## src/rtl/cr_ram_rd_stream_if.sv

```systemverilog
// RAM read port plus output stream of the read sequencer.
// master = sequencer side, slave = RAM/consumer side.
interface cr_ram_rd_stream_if #(
  parameter int pWidth    = 8,
  parameter int pAddrSize = 4
);
  logic                 RdEn;
  logic [pAddrSize-1:0] RdAddr;
  logic [pWidth-1:0]    RdData;
  logic                 OutValid;
  logic                 OutReady;
  logic [pWidth-1:0]    OutData;
  logic                 OutLast;

  modport master (
    output RdEn, RdAddr, OutValid, OutData, OutLast,
    input  RdData, OutReady
  );

  modport slave (
    input  RdEn, RdAddr, OutValid, OutData, OutLast,
    output RdData, OutReady
  );
endinterface

```

## src/rtl/cr_ram_rd_stream.sv

```systemverilog
// Streams Length consecutive words out of a 1-cycle-latency synchronous RAM
// onto a valid/ready port, with a 2-entry buffer covering latency and stalls.
module cr_ram_rd_stream #(
  parameter int pWidth    = 8,
  parameter int pAddrSize = 4
) (
  input  logic                 Clk,
  input  logic                 RstN,
  input  logic                 Start,
  input  logic [pAddrSize-1:0] BaseAddr,
  input  logic [pAddrSize:0]   Length,
  output logic                 Busy,
  output logic                 Done,
  cr_ram_rd_stream_if.master   bus
);

  typedef enum logic [1:0] {
    IDLE = 2'd0,
    RUN  = 2'd1,
    FIN  = 2'd2
  } state_t;

  localparam logic [pAddrSize:0] kOne = (pAddrSize + 1)'(1);

  state_t               state_q, state_d;
  logic [pAddrSize-1:0] addr_q, addr_d;
  logic [pAddrSize:0]   rem_issue_q, rem_issue_d;
  logic [pAddrSize:0]   rem_out_q, rem_out_d;
  logic                 inflight_q, inflight_d;
  logic [1:0]           occ_q, occ_d;
  logic [pWidth-1:0]    buf0_q, buf0_d;
  logic [pWidth-1:0]    buf1_q, buf1_d;
  logic                 busy_q, busy_d;
  logic                 done_q, done_d;

  logic                 pop;
  logic                 issue;
  logic [2:0]           backlog;
  logic [1:0]           occ_after_pop;

  // Backlog counts buffered words plus the read in flight, net of this cycle's pop;
  // a new read is only allowed if its data is guaranteed a free buffer slot.
  always_comb begin
    pop     = (occ_q != 2'd0) && bus.OutReady;
    backlog = {1'b0, occ_q} + {2'b00, inflight_q} - {2'b00, pop};
    issue   = (state_q == RUN) && (rem_issue_q != '0) && (backlog < 3'd2);
  end

  always_comb begin
    state_d       = state_q;
    addr_d        = addr_q;
    rem_issue_d   = rem_issue_q;
    rem_out_d     = rem_out_q;
    inflight_d    = issue;
    occ_after_pop = occ_q - {1'b0, pop};
    buf0_d        = pop ? buf1_q : buf0_q;
    buf1_d        = buf1_q;
    occ_d         = occ_after_pop;

    if (inflight_q) begin
      if (occ_after_pop == 2'd0) begin
        buf0_d = bus.RdData;
      end else begin
        buf1_d = bus.RdData;
      end
      occ_d = occ_after_pop + 2'd1;
    end

    if (issue) begin
      addr_d      = addr_q + 1'b1;
      rem_issue_d = rem_issue_q - kOne;
    end

    if (pop) begin
      rem_out_d = rem_out_q - kOne;
    end

    case (state_q)
      IDLE: begin
        if (Start) begin
          addr_d      = BaseAddr;
          rem_issue_d = Length;
          rem_out_d   = Length;
          state_d     = (Length != '0) ? RUN : FIN;
        end
      end
      RUN: begin
        if (pop && (rem_out_q == kOne)) begin
          state_d = FIN;
        end
      end
      FIN: begin
        state_d = IDLE;
      end
      default: begin
        state_d = IDLE;
      end
    endcase

    busy_d = (state_d == RUN);
    done_d = (state_d == FIN);
  end

  always_ff @(posedge Clk or negedge RstN) begin
    if (!RstN) begin
      state_q     <= IDLE;
      addr_q      <= '0;
      rem_issue_q <= '0;
      rem_out_q   <= '0;
      inflight_q  <= 1'b0;
      occ_q       <= 2'd0;
      buf0_q      <= '0;
      buf1_q      <= '0;
      busy_q      <= 1'b0;
      done_q      <= 1'b0;
    end else begin
      state_q     <= state_d;
      addr_q      <= addr_d;
      rem_issue_q <= rem_issue_d;
      rem_out_q   <= rem_out_d;
      inflight_q  <= inflight_d;
      occ_q       <= occ_d;
      buf0_q      <= buf0_d;
      buf1_q      <= buf1_d;
      busy_q      <= busy_d;
      done_q      <= done_d;
    end
  end

  assign bus.RdEn     = issue;
  assign bus.RdAddr   = addr_q;
  assign bus.OutValid = (occ_q != 2'd0);
  assign bus.OutData  = buf0_q;
  assign bus.OutLast  = (occ_q != 2'd0) && (rem_out_q == kOne);
  assign Busy         = busy_q;
  assign Done         = done_q;

endmodule

```

## src/flat_wrapper.sv

```systemverilog
// flat-port wrapper written by rule: the top's interface ports become plain ports
module cr_ram_rd_stream_flat 
#(
  parameter int pWidth    = 8,
  parameter int pAddrSize = 4
)
  (Clk, RstN, Start, BaseAddr, Length, Busy, Done, bus_RdEn, bus_RdAddr, bus_OutValid, bus_OutData, bus_OutLast, bus_RdData, bus_OutReady);
  cr_ram_rd_stream_if #(.pWidth(pWidth), .pAddrSize(pAddrSize)) bus_i ();
  input  logic Clk;
  input  logic RstN;
  input  logic Start;
  input  logic [pAddrSize-1:0] BaseAddr;
  input  logic [pAddrSize:0] Length;
  output logic Busy;
  output logic Done;
  output wire logic [$bits(bus_i.RdEn)-1:0] bus_RdEn;
  output wire logic [$bits(bus_i.RdAddr)-1:0] bus_RdAddr;
  output wire logic [$bits(bus_i.OutValid)-1:0] bus_OutValid;
  output wire logic [$bits(bus_i.OutData)-1:0] bus_OutData;
  output wire logic [$bits(bus_i.OutLast)-1:0] bus_OutLast;
  input wire logic [$bits(bus_i.RdData)-1:0] bus_RdData;
  input wire logic [$bits(bus_i.OutReady)-1:0] bus_OutReady;
  assign bus_RdEn = bus_i.RdEn;
  assign bus_RdAddr = bus_i.RdAddr;
  assign bus_OutValid = bus_i.OutValid;
  assign bus_OutData = bus_i.OutData;
  assign bus_OutLast = bus_i.OutLast;
  assign bus_i.RdData = bus_RdData;
  assign bus_i.OutReady = bus_OutReady;
  cr_ram_rd_stream #(.pWidth(pWidth), .pAddrSize(pAddrSize)) u_core (.Clk(Clk), .RstN(RstN), .Start(Start), .BaseAddr(BaseAddr), .Length(Length), .Busy(Busy), .Done(Done), .bus(bus_i));
endmodule
```

## config.mk

```make
export PLATFORM = asap7
export DESIGN_NAME = cr_ram_rd_stream_flat
export DESIGN_NICKNAME = d
export VERILOG_FILES = /design/src/rtl/cr_ram_rd_stream_if.sv /design/src/rtl/cr_ram_rd_stream.sv /design/src/flat_wrapper.sv
export SDC_FILE = /design/constraint.sdc
export NUM_CORES = 1
export LEC_CHECK = 0
export ABC_AREA = 1
export BUFFER_PORTS_ARGS = -buffer_cell BUFx4_ASAP7_75t_R
export CORE_ASPECT_RATIO = 0.6
export CORE_UTILIZATION = 51
export CORNER = BC
export DETAILED_ROUTE_END_ITERATION = 10
export PLACE_DENSITY = 0.78
export SYNTH_ARGS = -nofsm -noshare
export SYNTH_HDL_FRONTEND = slang
export SYNTH_SLANG_ARGS = --single-unit
```

## constraint.sdc

```tcl
# times in ps, capacitances in fF
create_clock -name Clk -period 190 [get_ports Clk]
set_clock_uncertainty 20 [all_clocks]
set_input_delay 9.5 -clock Clk [delete_from_list [all_inputs] [get_ports Clk]]
set_output_delay 9.5 -clock Clk [all_outputs]
set_load 2 [all_outputs]
```

## asap7_excerpts/config.mk

```make
# Some lines of asap7/config.mk
# A value set with ?= is a default, which the design's own settings replace.
export DONT_USE_CELLS          = *x1p*_ASAP7* *xp*_ASAP7*
export DONT_USE_CELLS          += SDF* ICG*
export IO_PLACER_H             ?= M4
export IO_PLACER_V             ?= M5
export MIN_ROUTING_LAYER       ?= M2
export MIN_CLK_ROUTING_LAYER   ?= M4
export MAX_ROUTING_LAYER       ?= M7
```

## asap7_excerpts/tech.lef

```lef
# Some lines of asap7/lef/asap7_tech_1x_201209.lef
LAYER M1
  TYPE ROUTING ;
  DIRECTION VERTICAL ;
  PITCH 0.036 ;
  WIDTH 0.018 ;
END M1
LAYER M2
  TYPE ROUTING ;
  DIRECTION HORIZONTAL ;
  WIDTH 0.018 ;
  PITCH 0.045 0.036 ;
END M2
LAYER M3
  TYPE ROUTING ;
  DIRECTION VERTICAL ;
  PITCH 0.036 ;
  WIDTH 0.018 ;
END M3
LAYER M4
  TYPE ROUTING ;
  DIRECTION HORIZONTAL ;
  PITCH 0.048 ;
  WIDTH 0.024 ;
END M4
LAYER M5
  TYPE ROUTING ;
  DIRECTION VERTICAL ;
  PITCH 0.048 ;
  WIDTH 0.024 ;
END M5
LAYER M6
  TYPE ROUTING ;
  DIRECTION HORIZONTAL ;
  PITCH 0.064 ;
  WIDTH 0.032 ;
END M6
LAYER M7
  TYPE ROUTING ;
  DIRECTION VERTICAL ;
  PITCH 0.064 ;
  WIDTH 0.032 ;
  TYPE ROUTING ;
  DIRECTION VERTICAL ;
END M7
# Some lines of asap7/lef/asap7sc7p5t_28_R_1x_220121a.lef
SITE asap7sc7p5t
  CLASS CORE ;
  SIZE 0.054 BY 0.270 ;
END asap7sc7p5t
```

## asap7_excerpts/setRC.tcl

```tcl
# Some lines of asap7/setRC.tcl
# Resistance in kohm and capacitance in fF, per um of wire. Final timing uses extracted values instead.
set_layer_rc -layer M2 -resistance 4.62311E-02 -capacitance 1.84542E-01
set_layer_rc -layer M3 -resistance 3.63251E-02 -capacitance 1.53955E-01
set_layer_rc -layer M4 -resistance 2.03083E-02 -capacitance 1.89434E-01
set_layer_rc -layer M5 -resistance 1.93005E-02 -capacitance 1.71593E-01
set_layer_rc -layer M6 -resistance 1.18619E-02 -capacitance 1.76146E-01
set_layer_rc -layer M7 -resistance 1.25311E-02 -capacitance 1.47030E-01
set_wire_rc -signal -resistance 3.23151E-02 -capacitance 1.73323E-01
set_wire_rc -clock -resistance 5.13971E-02 -capacitance 1.44549E-01
```

## asap7_excerpts/cells.lib

```liberty
/* An excerpt, not the whole library; the values are those that the flow read. It holds, for a
   selection of cell families, the type with the most total area after synthesis of run 1. It also
   covers part of the worst setup path after synthesis of run 1. Some of that path's arcs have their
   delay table, with only the index points near the path's slews and loads. Further tables are
   examples, with their first few index points only. All files have the units and conditions of the
   first. Other cells, attributes and tables are omitted. */
/* asap7/lib/NLDM/asap7sc7p5t_AO_RVT_FF_nldm_211120.lib.gz */
library (asap7sc7p5t_AO_RVT_FF_nldm_211120) {
  delay_model : table_lookup;
  capacitive_load_unit (1,ff);
  leakage_power_unit : "1pW";
  time_unit : "1ps";
  voltage_unit : "1V";
  nom_temperature : 0;
  nom_voltage : 0.77;
  operating_conditions (PVT_0P77V_0C) {
    process : 1;
    temperature : 0;
    voltage : 0.77;
  }
  lu_table_template (delay_template_7x7_x1) {
    variable_1 : input_net_transition;
    variable_2 : total_output_net_capacitance;
  }
  cell (AOI21x1_ASAP7_75t_R) {
    area : 0.11664;
    leakage_power () {
      value : 80.7926;
    }
    pin (Y) {
      direction : output;
      function : "(!A1 * !B) + (!A2 * !B)";
      timing () {
        related_pin : "A2";
        timing_sense : negative_unate;
        timing_type : combinational;
        cell_rise (delay_template_7x7_x1) {
          index_1 ("10, 20");
          index_2 ("1.44, 2.88");
          values ( \
            "10.6628, 14.3608", \
            "12.7651, 16.7629" \
          );
        }
      }
    }
    pin (A1) {
      direction : input;
      capacitance : 1.23979;
    }
    pin (A2) {
      direction : input;
      capacitance : 1.08977;
    }
    pin (B) {
      direction : input;
      capacitance : 1.24162;
    }
  }
}
/* asap7/lib/NLDM/asap7sc7p5t_SIMPLE_RVT_FF_nldm_211120.lib.gz */
library (asap7sc7p5t_SIMPLE_RVT_FF_nldm_250407) {
  lu_table_template (delay_template_7x7) {
    variable_1 : input_net_transition;
    variable_2 : total_output_net_capacitance;
  }
  cell (AND2x2_ASAP7_75t_R) {
    area : 0.08748;
    pin (Y) {
      direction : output;
      function : "(A * B)";
      timing () {
        related_pin : "B";
        timing_sense : positive_unate;
        timing_type : combinational;
        cell_fall (delay_template_7x7) {
          index_1 ("20, 40, 80");
          index_2 ("1.44, 2.88");
          values ( \
            "18.7696, 20.9977", \
            "23.5796, 25.9486", \
            "30.38, 32.9329" \
          );
        }
      }
    }
    pin (A) {
      direction : input;
      capacitance : 0.565527;
    }
    pin (B) {
      direction : input;
      capacitance : 0.577011;
    }
  }
  cell (NAND2x1_ASAP7_75t_R) {
    area : 0.08748;
    cell_leakage_power : 73.0228;
    leakage_power () {
      value : 73.0228;
    }
    pin (Y) {
      direction : output;
      function : "(!A) + (!B)";
      timing () {
        related_pin : "A";
        timing_sense : negative_unate;
        timing_type : combinational;
        cell_rise (delay_template_7x7) {
          index_1 ("5, 10, 20, 40");
          index_2 ("0.72, 1.44, 2.88");
          values ( \
            "7.75494, 9.7572, 13.6493", \
            "9.39398, 11.4082, 15.3268", \
            "12.2943, 14.6909, 18.764", \
            "16.4925, 19.5726, 24.8797" \
          );
        }
      }
      timing () {
        related_pin : "B";
        timing_sense : negative_unate;
        timing_type : combinational;
        cell_fall (delay_template_7x7) {
          index_1 ("40, 80");
          index_2 ("0.72, 1.44");
          values ( \
            "9.01385, 12.2779", \
            "10.4924, 14.7092" \
          );
        }
      }
    }
    pin (A) {
      direction : input;
      capacitance : 1.07898;
    }
    pin (B) {
      direction : input;
      capacitance : 1.08055;
    }
  }
  cell (NOR2x2_ASAP7_75t_R) {
    area : 0.1458;
    pin (Y) {
      direction : output;
      function : "(!A * !B)";
      timing () {
        related_pin : "A";
        timing_sense : negative_unate;
        timing_type : combinational;
        cell_fall (delay_template_7x7) {
          index_1 ("10, 20, 40");
          index_2 ("2.88, 5.76, 11.52");
          values ( \
            "10.2645, 13.7471, 20.5541", \
            "13.02, 16.8879, 23.7455", \
            "16.8085, 21.8272, 29.9906" \
          );
        }
      }
    }
    pin (A) {
      direction : input;
      capacitance : 2.10831;
    }
    pin (B) {
      direction : input;
      capacitance : 2.22658;
    }
  }
}
/* asap7/lib/NLDM/asap7sc7p5t_SEQ_RVT_FF_nldm_220123.lib */
library (asap7sc7p5t_SEQ_RVT_FF_nldm_220123) {
  lu_table_template (delay_template_7x7) {
    variable_1 : input_net_transition;
    variable_2 : total_output_net_capacitance;
  }
  power_lut_template (passive_power_template_7x1) {
    variable_1 : input_transition_time;
  }
  cell (DFFASRHQNx1_ASAP7_75t_R) {
    area : 0.37908;
    leakage_power () {
      value : 190.671;
    }
    pin (QN) {
      direction : output;
      function : "IQN";
      timing () {
        related_pin : "CLK";
        timing_sense : non_unate;
        timing_type : rising_edge;
        cell_fall (delay_template_7x7) {
          index_1 ("5, 10");
          index_2 ("2.88, 5.76");
          values ( \
            "46.7566, 56.3899", \
            "48.2945, 57.9249" \
          );
        }
      }
    }
    pin (CLK) {
      direction : input;
      capacitance : 0.503152;
      internal_power () {
        when : "(!D * !RESETN * !SETN * !QN)";
        rise_power (passive_power_template_7x1) {
          index_1 ("5, 10, 20");
          values ( \
            "0.3345, 0.32966, 0.324972" \
          );
        }
      }
    }
    pin (D) {
      direction : input;
      capacitance : 0.623429;
    }
    pin (RESETN) {
      direction : input;
      capacitance : 0.802909;
    }
    pin (SETN) {
      direction : input;
      capacitance : 1.16446;
    }
    ff (IQN,IQNN) {
      clear : "!SETN";
      clocked_on : "CLK";
      next_state : "!D";
      preset : "!RESETN";
    }
  }
}
```

---- Use of the excerpt's cells after synthesis of run 1 ----
instances and area
  cell type         count  area (um^2)
  DFFASRHQNx1       35     13.268
  NAND2x1           29     2.537
  AOI21x1           18     2.100
  AND2x2            10     0.875
  NOR2x2            3      0.437
  other types (22)  114    10.410
  all cells         209    29.627

---- Cell delays on the worst setup path before layout of run 1 ----
OpenSTA, ideal clock, no wires.
launch
  kind .................................... flip-flop to flip-flop
  launch clock arrival .................... 0.0 ps
arc by arc
  cell type    timing arc  edges         input transition (ps)  fanout  load capacitance (fF)  cell delay (ps)
  DFFASRHQNx1  CLK to QN   rise to fall  0.0                    4       5.08                   52.6
  AND2x2       B to Y      fall to fall  37.3                   3       2.35                   24.4
  AOI21x1      A2 to Y     fall to rise  10.3                   1       2.04                   12.3
  NOR2x2       A to Y      rise to fall  24.4                   3       3.89                   15.3
  AOI21x1      A1 to Y     fall to rise  17.6                   8       8.79                   30.8
  NAND2x1      B to Y      rise to fall  55.7                   1       1.05                   11.2
  NAND2x1      A to Y      fall to rise  16.2                   1       0.62                   10.9
at the end point
  data arrival time ....................... 157.5 ps
  required time ........................... 154.9 ps
  slack ................................... -2.6 ps

==> results.cfg, run 1 <==
[status]
outcome = finished, violations left
violations = negative setup slack

[sta]
worst_slack_ps = -14.90
tightest_slew_ps = 121.6
rsz0062_at_grt = yes
slew_violations = 0
hold_viol_final = 0
maxSlewHeadroom_pct = 61.99
fmax_mhz = 4881
fin_crit_sh_pct = 107.8
setup_violations = 15
tns_ps = -112.6
fin_crit_ps = 204.9

[finish]
final_cell_count_no_fill = 400
final_common_cell = BUFx2
layout_common_cells = 54 x BUFx2, 36 x BUFx4, 35 x DFFASRHQNx1, 35 x TIEHIx1, 30 x INVx1
multiInputGateArea_um2 = 14.80
nets = 379
area_growth_syn_to_layout_pct = 45.52
antennaDiodeCount = 0
seq_area_um2 = 13.27
final_area_um2 = 43.11
fillers = 253
drive_above_1_share_pct = 48.32

[placed_design]
portBuffers = 37
place_congestion = 0.5034
postPlaceCellArea_um2 = 37.11
place_inst = 332
place_hpwl_um = 425.5
place_ws_ps = -1.706

[detailed_routing]
drc = 0
first_iter_violations = 42
ant_nets = 0
via_per_inst = 5.960
num_vias = 2384
totalWireLength_um = 616
wl_per_cell_um = 1.540
dr.pass1.iters = 3

[worst_hold_path]
hp-class = input pin to flop
hold_depth = 5
whs_endpoint = u_core.rem_out_q[4]
min-delay-start = bus_OutReady

[synthesis]
ys_seq_elements = 35
synthSimpleGateAreaFrac_pct = 23.62
synthesis.area_um2 = 29.63
synth_top_area_share_pct = 44.78
ys_types = 27
synth_top_area_cell = DFFASRHQNx1
synth_cells = 209
syn_area_per_cell_um2 = 0.1418
synth_xor_area_share_pct = 4.872
synth_fa_ha_area_share_pct = 0
yosysWarnings = 1
synth_comb_area_leader = simple AND/OR/NAND/NOR gates
synth_compound_area_share_pct = 19.69
synth.area.top_cells = DFFASRHQNx1 45%, NAND2x1 8.6%, AOI21x1 7.1%
yosysSeqAreaShare_pct = 44.78

[worst_setup_path]
reg2reg_from = u_core.occ_q[0]
cp.required_ps = 195
crit_type = flop to flop
max_stage_delay_ps = 56
rr_worst_depth = 8
r2r_end = u_core.rem_issue_q[2]
r2r_slack_ps = -15
arrival_ps = 210
setup.worst_path.start_class = flop
cp_max_fo = 8
worstSetupEndpointType = flop
critical_path.slowest_cell = DFFASRHQNx1
crit_path_cell_trace = AND2x2 -> AOI21x1 -> NOR2x2 -> BUFx3 -> AOI21x1 -> BUFx6f -> NAND2x1 -> NAND2x1

[die]
core.rowCount = 21
core_area_um2 = 55.42
die_w_um = 11.84
die_y_um = 7.903
initial_core_util_pct = 53.46
pin_count = 38
dieArea_um2 = 93.56

[clock_tree]
cts_made_buffers = 5
cts_root_buffer = BUFx2
clk_pin_slew_ps = 23
tritoncts = built
clock_sinks = 35
clk_latency_ps = 38
h-tree-depth = 2
clk_path_buf_depth = 2

[power_and_ir_drop]
comb_power_share_pct = 62.7
pwr-share-seq_pct = 28.7
swShare_pct = 40.92
p_total_mw = 2.141
p_clk_share_pct = 8.6
p_leak_nw = 23.70
power.switching_mw = 0.8763
internal_power_mw = 1.265
power_density_nw_per_um2 = 49670
ir_drop_uv = 20330

[global_routing]
overflow = 0
grt_max_degree = 36
grt_use_total_pct = 8.577
grt_first_pass_wirelength_um = 1002
grt_pass1_vias = 2226

[run]
max_cap_violations = 0
## cells in the mapped netlist (all sizes together)
library cell / instances
AO21: 8
XNOR2: 2
AOI21: 18
NAND2: 34
OA21: 11
OR5: 1
OAI21: 15
AND3: 12
XOR2: 7
NAND3: 2
INV: 37
OR2: 1
NOR3: 2
AND5: 1
DFFASRHQN: 35
NOR2: 6
BUF: 4
TIEHI: 1
OAI22: 1
AND2: 11
## registers in the layout (all words and copies together) (netlist names), 2 cells and up
name / cells
u_core.buf1_q: 8
u_core.bus.OutData: 8
u_core.rem_issue_q: 5
u_core.rem_out_q: 5
u_core.bus.RdAddr: 4
u_core.occ_q: 2
## power by group through the flow
stage          registers [mW]  clock network, mW  logic [mW]
5_1_grt                 0.622              0.194        1.39
2_1_floorplan           0.626                  0       0.879
4_1_cts                 0.613              0.186        1.31
3_3_place_gp            0.628                  0        1.16
6_report                0.614              0.185        1.34
3_5_place_dp            0.629                  0        1.17
## layer usage
metal	global-route usage, %	share of wire [%]	vias up	wire length [µm]
M7	0	0	-	0
M6	0	0	0	0
M5	3.711	6.2	0	38
M4	2.345	10	30	63
M3	16.16	45	156	280
M2	20.15	38	1276	234
M1	-	-	922	-
## timing repair
| action | 4_1_cts | 5_1_grt |
|---|---|---|
| setup buffers | 9 | 5 |
| hold endpoints to repair | 67 | 0 |
| gates resized for setup | 10 | 2 |
| hold buffers | 49 | 0 |
| setup endpoints to repair | 15 | 19 |
| pin swaps | 10 | 9 |
## critical path: cells and delay by family (launching register included)
family / cells / cell delay [ps]
buffers and inverters: 2 / 38
and+or+nand+nor: 4 / 54
AOI/OAI and AO/OA: 2 / 22
DFF: 1 / 56
## through the flow
step	hold WS (ps)	util (%)
3_5_place_dp	2.567	66.96
4_1_cts	0.05094	77.03
3_3_place_gp	2.283	66.96
5_1_grt	0.8046	77.80
6_report	0.6451	77.80
2_1_floorplan	-27.40	-
## worst max path at each step
stage                               start                     to  slack, ps  depth (start not counted)
after floorplan           u_core.occ_q[0]   u_core.bus.RdAddr[1]         -1                          6
after global placement    u_core.occ_q[0]               bus_RdEn       -0.5                          6
after detailed placement  u_core.occ_q[0]               bus_RdEn         -2                          6
after CTS                 u_core.occ_q[0]               bus_RdEn        -16                          6
after global routing      u_core.occ_q[0]               bus_RdEn        -22                          6
final                     u_core.occ_q[0]  u_core.rem_issue_q[2]        -15                          8
## logic make-up after synthesis
group | after synthesis
simple gates | 70
xor+xnor | 9
compound gates | 53
other cells | 1
buf+inv | 41
flops | 35
## layout make-up
| class | instances | share of cell area (%) |
|---|---|---|
| well taps | 42 | 2.841 |
| clock buffers | 7 | 1.792 |
| flip-flops and latches | 35 | 30.77 |
| tie cells | 35 | 3.551 |
| inverters | 37 | 4.160 |
| multi-input cells | 132 | 34.33 |
| repair buffers | 112 | 22.56 |
Power figures use the tool's default switching activity.
==> run 2, diff against run 1 <==
CELL_PAD_IN_SITES_DETAIL_PLACEMENT = 0   (was default)
CELL_PAD_IN_SITES_GLOBAL_PLACEMENT = 1   (was default)
CORE_UTILIZATION = 45   (was 51)
PLACE_DENSITY = 0.82   (was 0.78)
clock period = 220 ps   (was 190 ps; I/O delays follow)
==> results.cfg, run 2 (same netlist as run 1, synthesis figures left out) <==
[status]
outcome = completed

[finish]
area_growth_syn_to_layout_pct = 42.12
final_common_cell = BUFx2
drive_above_1_share_pct = 45.92
nets = 376
fin_util_pct = 68.02
layout_common_cells = 65 x BUFx2, 37 x BUFx4, 35 x DFFASRHQNx1, 35 x TIEHIx1, 31 x INVx1
fillers = 320
antennaDiodeCount = 0
final_area_um2 = 42.11

[worst_setup_path]
reg2reg_from = u_core.occ_q[0]
r2r_end = u_core.rem_issue_q[3]
arrival_ps = 183
crit_path_start = u_core.occ_q[0]
cp_max_fo = 2
crit_type = flop to output pin
r2r_slack_ps = 8
cp.required_ps = 189
setup.worst_path.start_class = flop
worstSetupEndpointType = output pin
rr_worst_depth = 8
endpoint = bus_RdEn

[clock_tree]
clk_path_buf_depth = 2
h-tree-depth = 2
clk_latency_ps = 38
cts_made_buffers = 5
clock_sinks = 35
cts_root_buffer = BUFx2
tritoncts = built
clk_pin_slew_ps = 24

[sta]
setup_violations = 0
maxSlewHeadroom_pct = 63.20
fmax_mhz = 4679
fin_crit_sh_pct = 97.15
hold_viol_final = 0
fin_crit_ps = 213.7
whs_ps = 2.774
slew_violations = 0
tightest_slew_ps = 117.7

[die]
pin_count = 38
die_w_um = 12.48
die_y_um = 8.285
dieArea_um2 = 103.4
initial_core_util_pct = 47.86
core_area_um2 = 61.91
core.rowCount = 22

[detailed_routing]
first_iter_violations = 60
route.m4.wl_um = 53
route.m3.wl_um = 260
wl_per_cell_um = 1.456
drc = 0
num_vias = 2298
via_per_inst = 5.759
totalWireLength_um = 581
dr.pass1.iters = 3
ant_nets = 0
drt-m2-wl_um = 238

[global_routing]
grt_first_pass_wirelength_um = 969
grt_use_total_pct = 7.436
overflow = 0
grt_pass1_vias = 2146
grt_max_degree = 36

[power_and_ir_drop]
comb_power_share_pct = 60.4
ir_drop_uv = 18530
swShare_pct = 40.66
p_total_mw = 1.758
power.switching_mw = 0.7148
p_leak_nw = 22.52
p_clk_share_pct = 9.1
pwr-share-seq_pct = 30.5
power_density_nw_per_um2 = 41750
internal_power_mw = 1.043

[placed_design]
place_hpwl_um = 413.6
postPlaceCellArea_um2 = 36.14
place_congestion = 0.4979
portBuffers = 37

[run]
max_cap_violations = 0

[worst_hold_path]
hold_depth = 6
hp-class = input pin to flop
[run 2: changes by cell type in the layout (fill, tap and decap cells not counted), moves of 2 or more]
cell and delta:
BUFx6f -2, BUFx2 +11, NAND2x1 +5, NAND2x2 -5, BUFx3 -13
[run 2: worst min-delay path by stage]
stage	slack, ps	startpoint	to
floorplan	-26	RstN	u_core.Busy
detailed placement	4	RstN	u_core.rem_out_q[1]
finish	3	BaseAddr[2]	u_core.bus.RdAddr[2]
CTS	1	BaseAddr[2]	u_core.bus.RdAddr[2]
global placement	4	RstN	u_core.rem_out_q[1]
global route	2	BaseAddr[3]	u_core.bus.RdAddr[3]
[run 2: cell type report]
| cell class | instances | area, µm² | area share, % |
|---|---|---|---|
| inverter | 37 | 1.779 | 4.224 |
| tie | 35 | 1.531 | 3.636 |
| multi-input combinational | 132 | 14.27 | 33.90 |
| timing repair buffer | 109 | 9.200 | 21.85 |
| tap | 44 | 1.283 | 3.047 |
| clock buffer | 7 | 0.7727 | 1.835 |
| sequential | 35 | 13.27 | 31.51 |
[run 2: power by group through the flow]
stage	sequential [mW]	clock (mW)	combinational (mW)
CTS	0.540	0.161	1.06
global placement	0.551	0	0.935
finish	0.536	0.160	1.06
detailed placement	0.551	0	0.939
floorplan	0.541	0	0.758
global route	0.545	0.167	1.11
[run 2: metal layers]
metal	share of wire, %	global-route usage, %	vias to the layer above
M1	-	-	916
M2	41	18.36	1230
M3	45	13.21	120
M4	9.1	2.358	32
M5	5.0	2.739	0
M6	0	0	0
M7	0	0	-
[run 2: per-stage QoR]
stage,cells,setup WS (ps),setup TNS [ps]
after detailed placement,323,18.61,0
after global routing,399,-1.002,-1.002
final,399,6.264,0
after floorplan,243,27.42,0
after CTS,398,1.452,0
after global placement,323,20.51,0
[run 2: critical path, cell delays in order (launching register included)]
cell	delay [ps]
DFFASRHQNx1	46
BUFx3	18
AND2x2	17
AOI21x1	13
NOR2x2	13
NAND2x2	12
INVx4	6
BUFx4	19
[run 2: what timing repair did]
action,in CTS,in global routing
gates cloned,0,0
pin swaps,3,0
hold endpoints to repair,69,0
resized for setup,2,0
setup buffers,8,1
hold buffers,60,0
setup endpoints to repair,1,5
==> run 3, diff against run 2 <==
clock period = 210 ps   (was 220 ps; I/O delays follow)
==> results.cfg, run 3 (same netlist as run 1, synthesis figures left out) <==
[detailed_routing]
via_per_inst = 5.718
drc = 0
wl_per_cell_um = 1.478
num_vias = 2310
route.m4.wl_um = 57
dr.pass1.iters = 4
route.m3.wl_um = 269
totalWireLength_um = 597
ant_nets = 0
first_iter_violations = 31
drt-m2-wl_um = 238

[clock_tree]
clk_pin_slew_ps = 22
cts_root_buffer = BUFx2
clock_sinks = 35
clk_latency_ps = 37
cts_made_buffers = 5
clk_path_buf_depth = 2
h-tree-depth = 2
tritoncts = built

[sta]
setup_violations = 0
worst_slack_ps = 2.784
fin_crit_sh_pct = 98.67
fmax_mhz = 4826
tns_ps = 0
slew_violations = 0
whs_ps = 3.279
hold_viol_final = 0
maxSlewHeadroom_pct = 65.29
fin_crit_ps = 207.2
rsz0062_at_grt = yes
tightest_slew_ps = 111.1

[placed_design]
place_inst = 326
postPlaceCellArea_um2 = 36.41
place_ws_ps = 15.01
portBuffers = 37
place_congestion = 0.5037
place_hpwl_um = 415.6

[finish]
final_area_um2 = 42.35
seq_area_um2 = 13.27
antennaDiodeCount = 0
final_common_cell = BUFx2
final_cell_count_no_fill = 404
fillers = 329
nets = 382
drive_above_1_share_pct = 46.67
layout_common_cells = 65 x BUFx2, 36 x BUFx4, 35 x DFFASRHQNx1, 35 x TIEHIx1, 31 x INVx1
multiInputGateArea_um2 = 14.27
fin_util_pct = 68.42
area_growth_syn_to_layout_pct = 42.96

[worst_setup_path]
worstSetupEndpointType = flop
rr_worst_depth = 7
crit_type = flop to flop
r2r_end = u_core.rem_issue_q[3]
cpLargestDelayFamily = simple AND/OR/NAND/NOR gates
r2r_slack_ps = 3
arrival_ps = 212
reg2reg_from = u_core.occ_q[0]
cp.required_ps = 215
max_stage_delay_ps = 54
cp_max_fo = 8
setup.worst_path.start_class = flop
critical_path.slowest_cell = DFFASRHQNx1
crit_buf_inv = 1
crit_path_start = u_core.occ_q[0]
crit_path_cell_trace = AND2x2 -> AOI21x1 -> NOR2x2 -> BUFx3 -> AOI21x1 -> NAND2x1 -> NAND2x1

[power_and_ir_drop]
p_leak_nw = 22.70
p_clk_share_pct = 6.3
power.switching_mw = 0.7557
internal_power_mw = 1.082
power_density_nw_per_um2 = 43380
p_total_mw = 1.837
pwr-share-seq_pct = 30.4
comb_power_share_pct = 63.3
ir_drop_uv = 22330
swShare_pct = 41.13

[worst_hold_path]
whs_endpoint = u_core.bus.RdAddr[3]
hp-class = input pin to flop
min-delay-start = BaseAddr[3]
hold_depth = 6

[global_routing]
grt_first_pass_wirelength_um = 984
overflow = 0
grt_use_total_pct = 7.539
grt_pass1_vias = 2201
grt_max_degree = 36

[die]
core_area_um2 = 61.91
pin_count = 38
initial_core_util_pct = 47.86
die_w_um = 12.48
core.rowCount = 22
die_y_um = 8.285
dieArea_um2 = 103.4

[run]
max_cap_violations = 0

[status]
outcome = completed
==> run 3: metal layers <==
layer | vias to the layer above | share of wire [%] | GRT usage [%]
M6 | 0 | 0 | 0
M2 | 1224 | 40 | 18.29
M4 | 33 | 9.5 | 2.241
M7 | - | 0 | 0
M3 | 126 | 45 | 13.61
M1 | 927 | - | -
M5 | 0 | 5.4 | 2.988
==> run 3: power groups by stage <==
stage               logic, mW  clock network [mW]  registers (mW)
floorplan               0.794                   0           0.567
global placement         1.00                   0           0.570
detailed placement       1.01                   0           0.570
CTS                      1.11               0.117           0.561
global route             1.21               0.124           0.566
finish                   1.16               0.116           0.558
==> run 3: worst max path at each step <==
stage / to / slack (ps) / cells past startpoint
after CTS: u_core.bus.RdAddr[1] / -0.7 / 7
after detailed placement: u_core.rem_issue_q[2] / 15 / 6
after global routing: u_core.rem_issue_q[3] / -2 / 7
after global placement: u_core.bus.RdAddr[1] / 17 / 6
after floorplan: u_core.bus.RdAddr[1] / 17 / 6
final: u_core.rem_issue_q[3] / 3 / 7
==> run 3: worst register-to-register path, stage by stage, from the launching register on <==
cell	delay (ps)
DFFASRHQNx1	54
AND2x2	24
AOI21x1	13
NOR2x2	14
BUFx3	16
AOI21x1	31
NAND2x1	12
NAND2x1	11
==> run 3: area by class of cell <==
| class | count | area share, % |
|---|---|---|
| Sequential cell | 35 | 31.33 |
| Tap cell | 44 | 3.029 |
| Inverter | 37 | 4.200 |
| Tie cell | 35 | 3.614 |
| Multi-Input combinational cell | 132 | 33.70 |
| Timing Repair Buffer | 115 | 23.10 |
| Clock buffer | 6 | 1.033 |
==> run 3: repair_timing <==
action / CTS / global route
setup endpoints to repair: 1 / 14
hold endpoints to repair: 69 / 0
hold buffers: 59 / 0
gates cloned: 0 / 0
setup buffers: 4 / 9
resized for setup: 3 / 1
pin swaps: 5 / 15
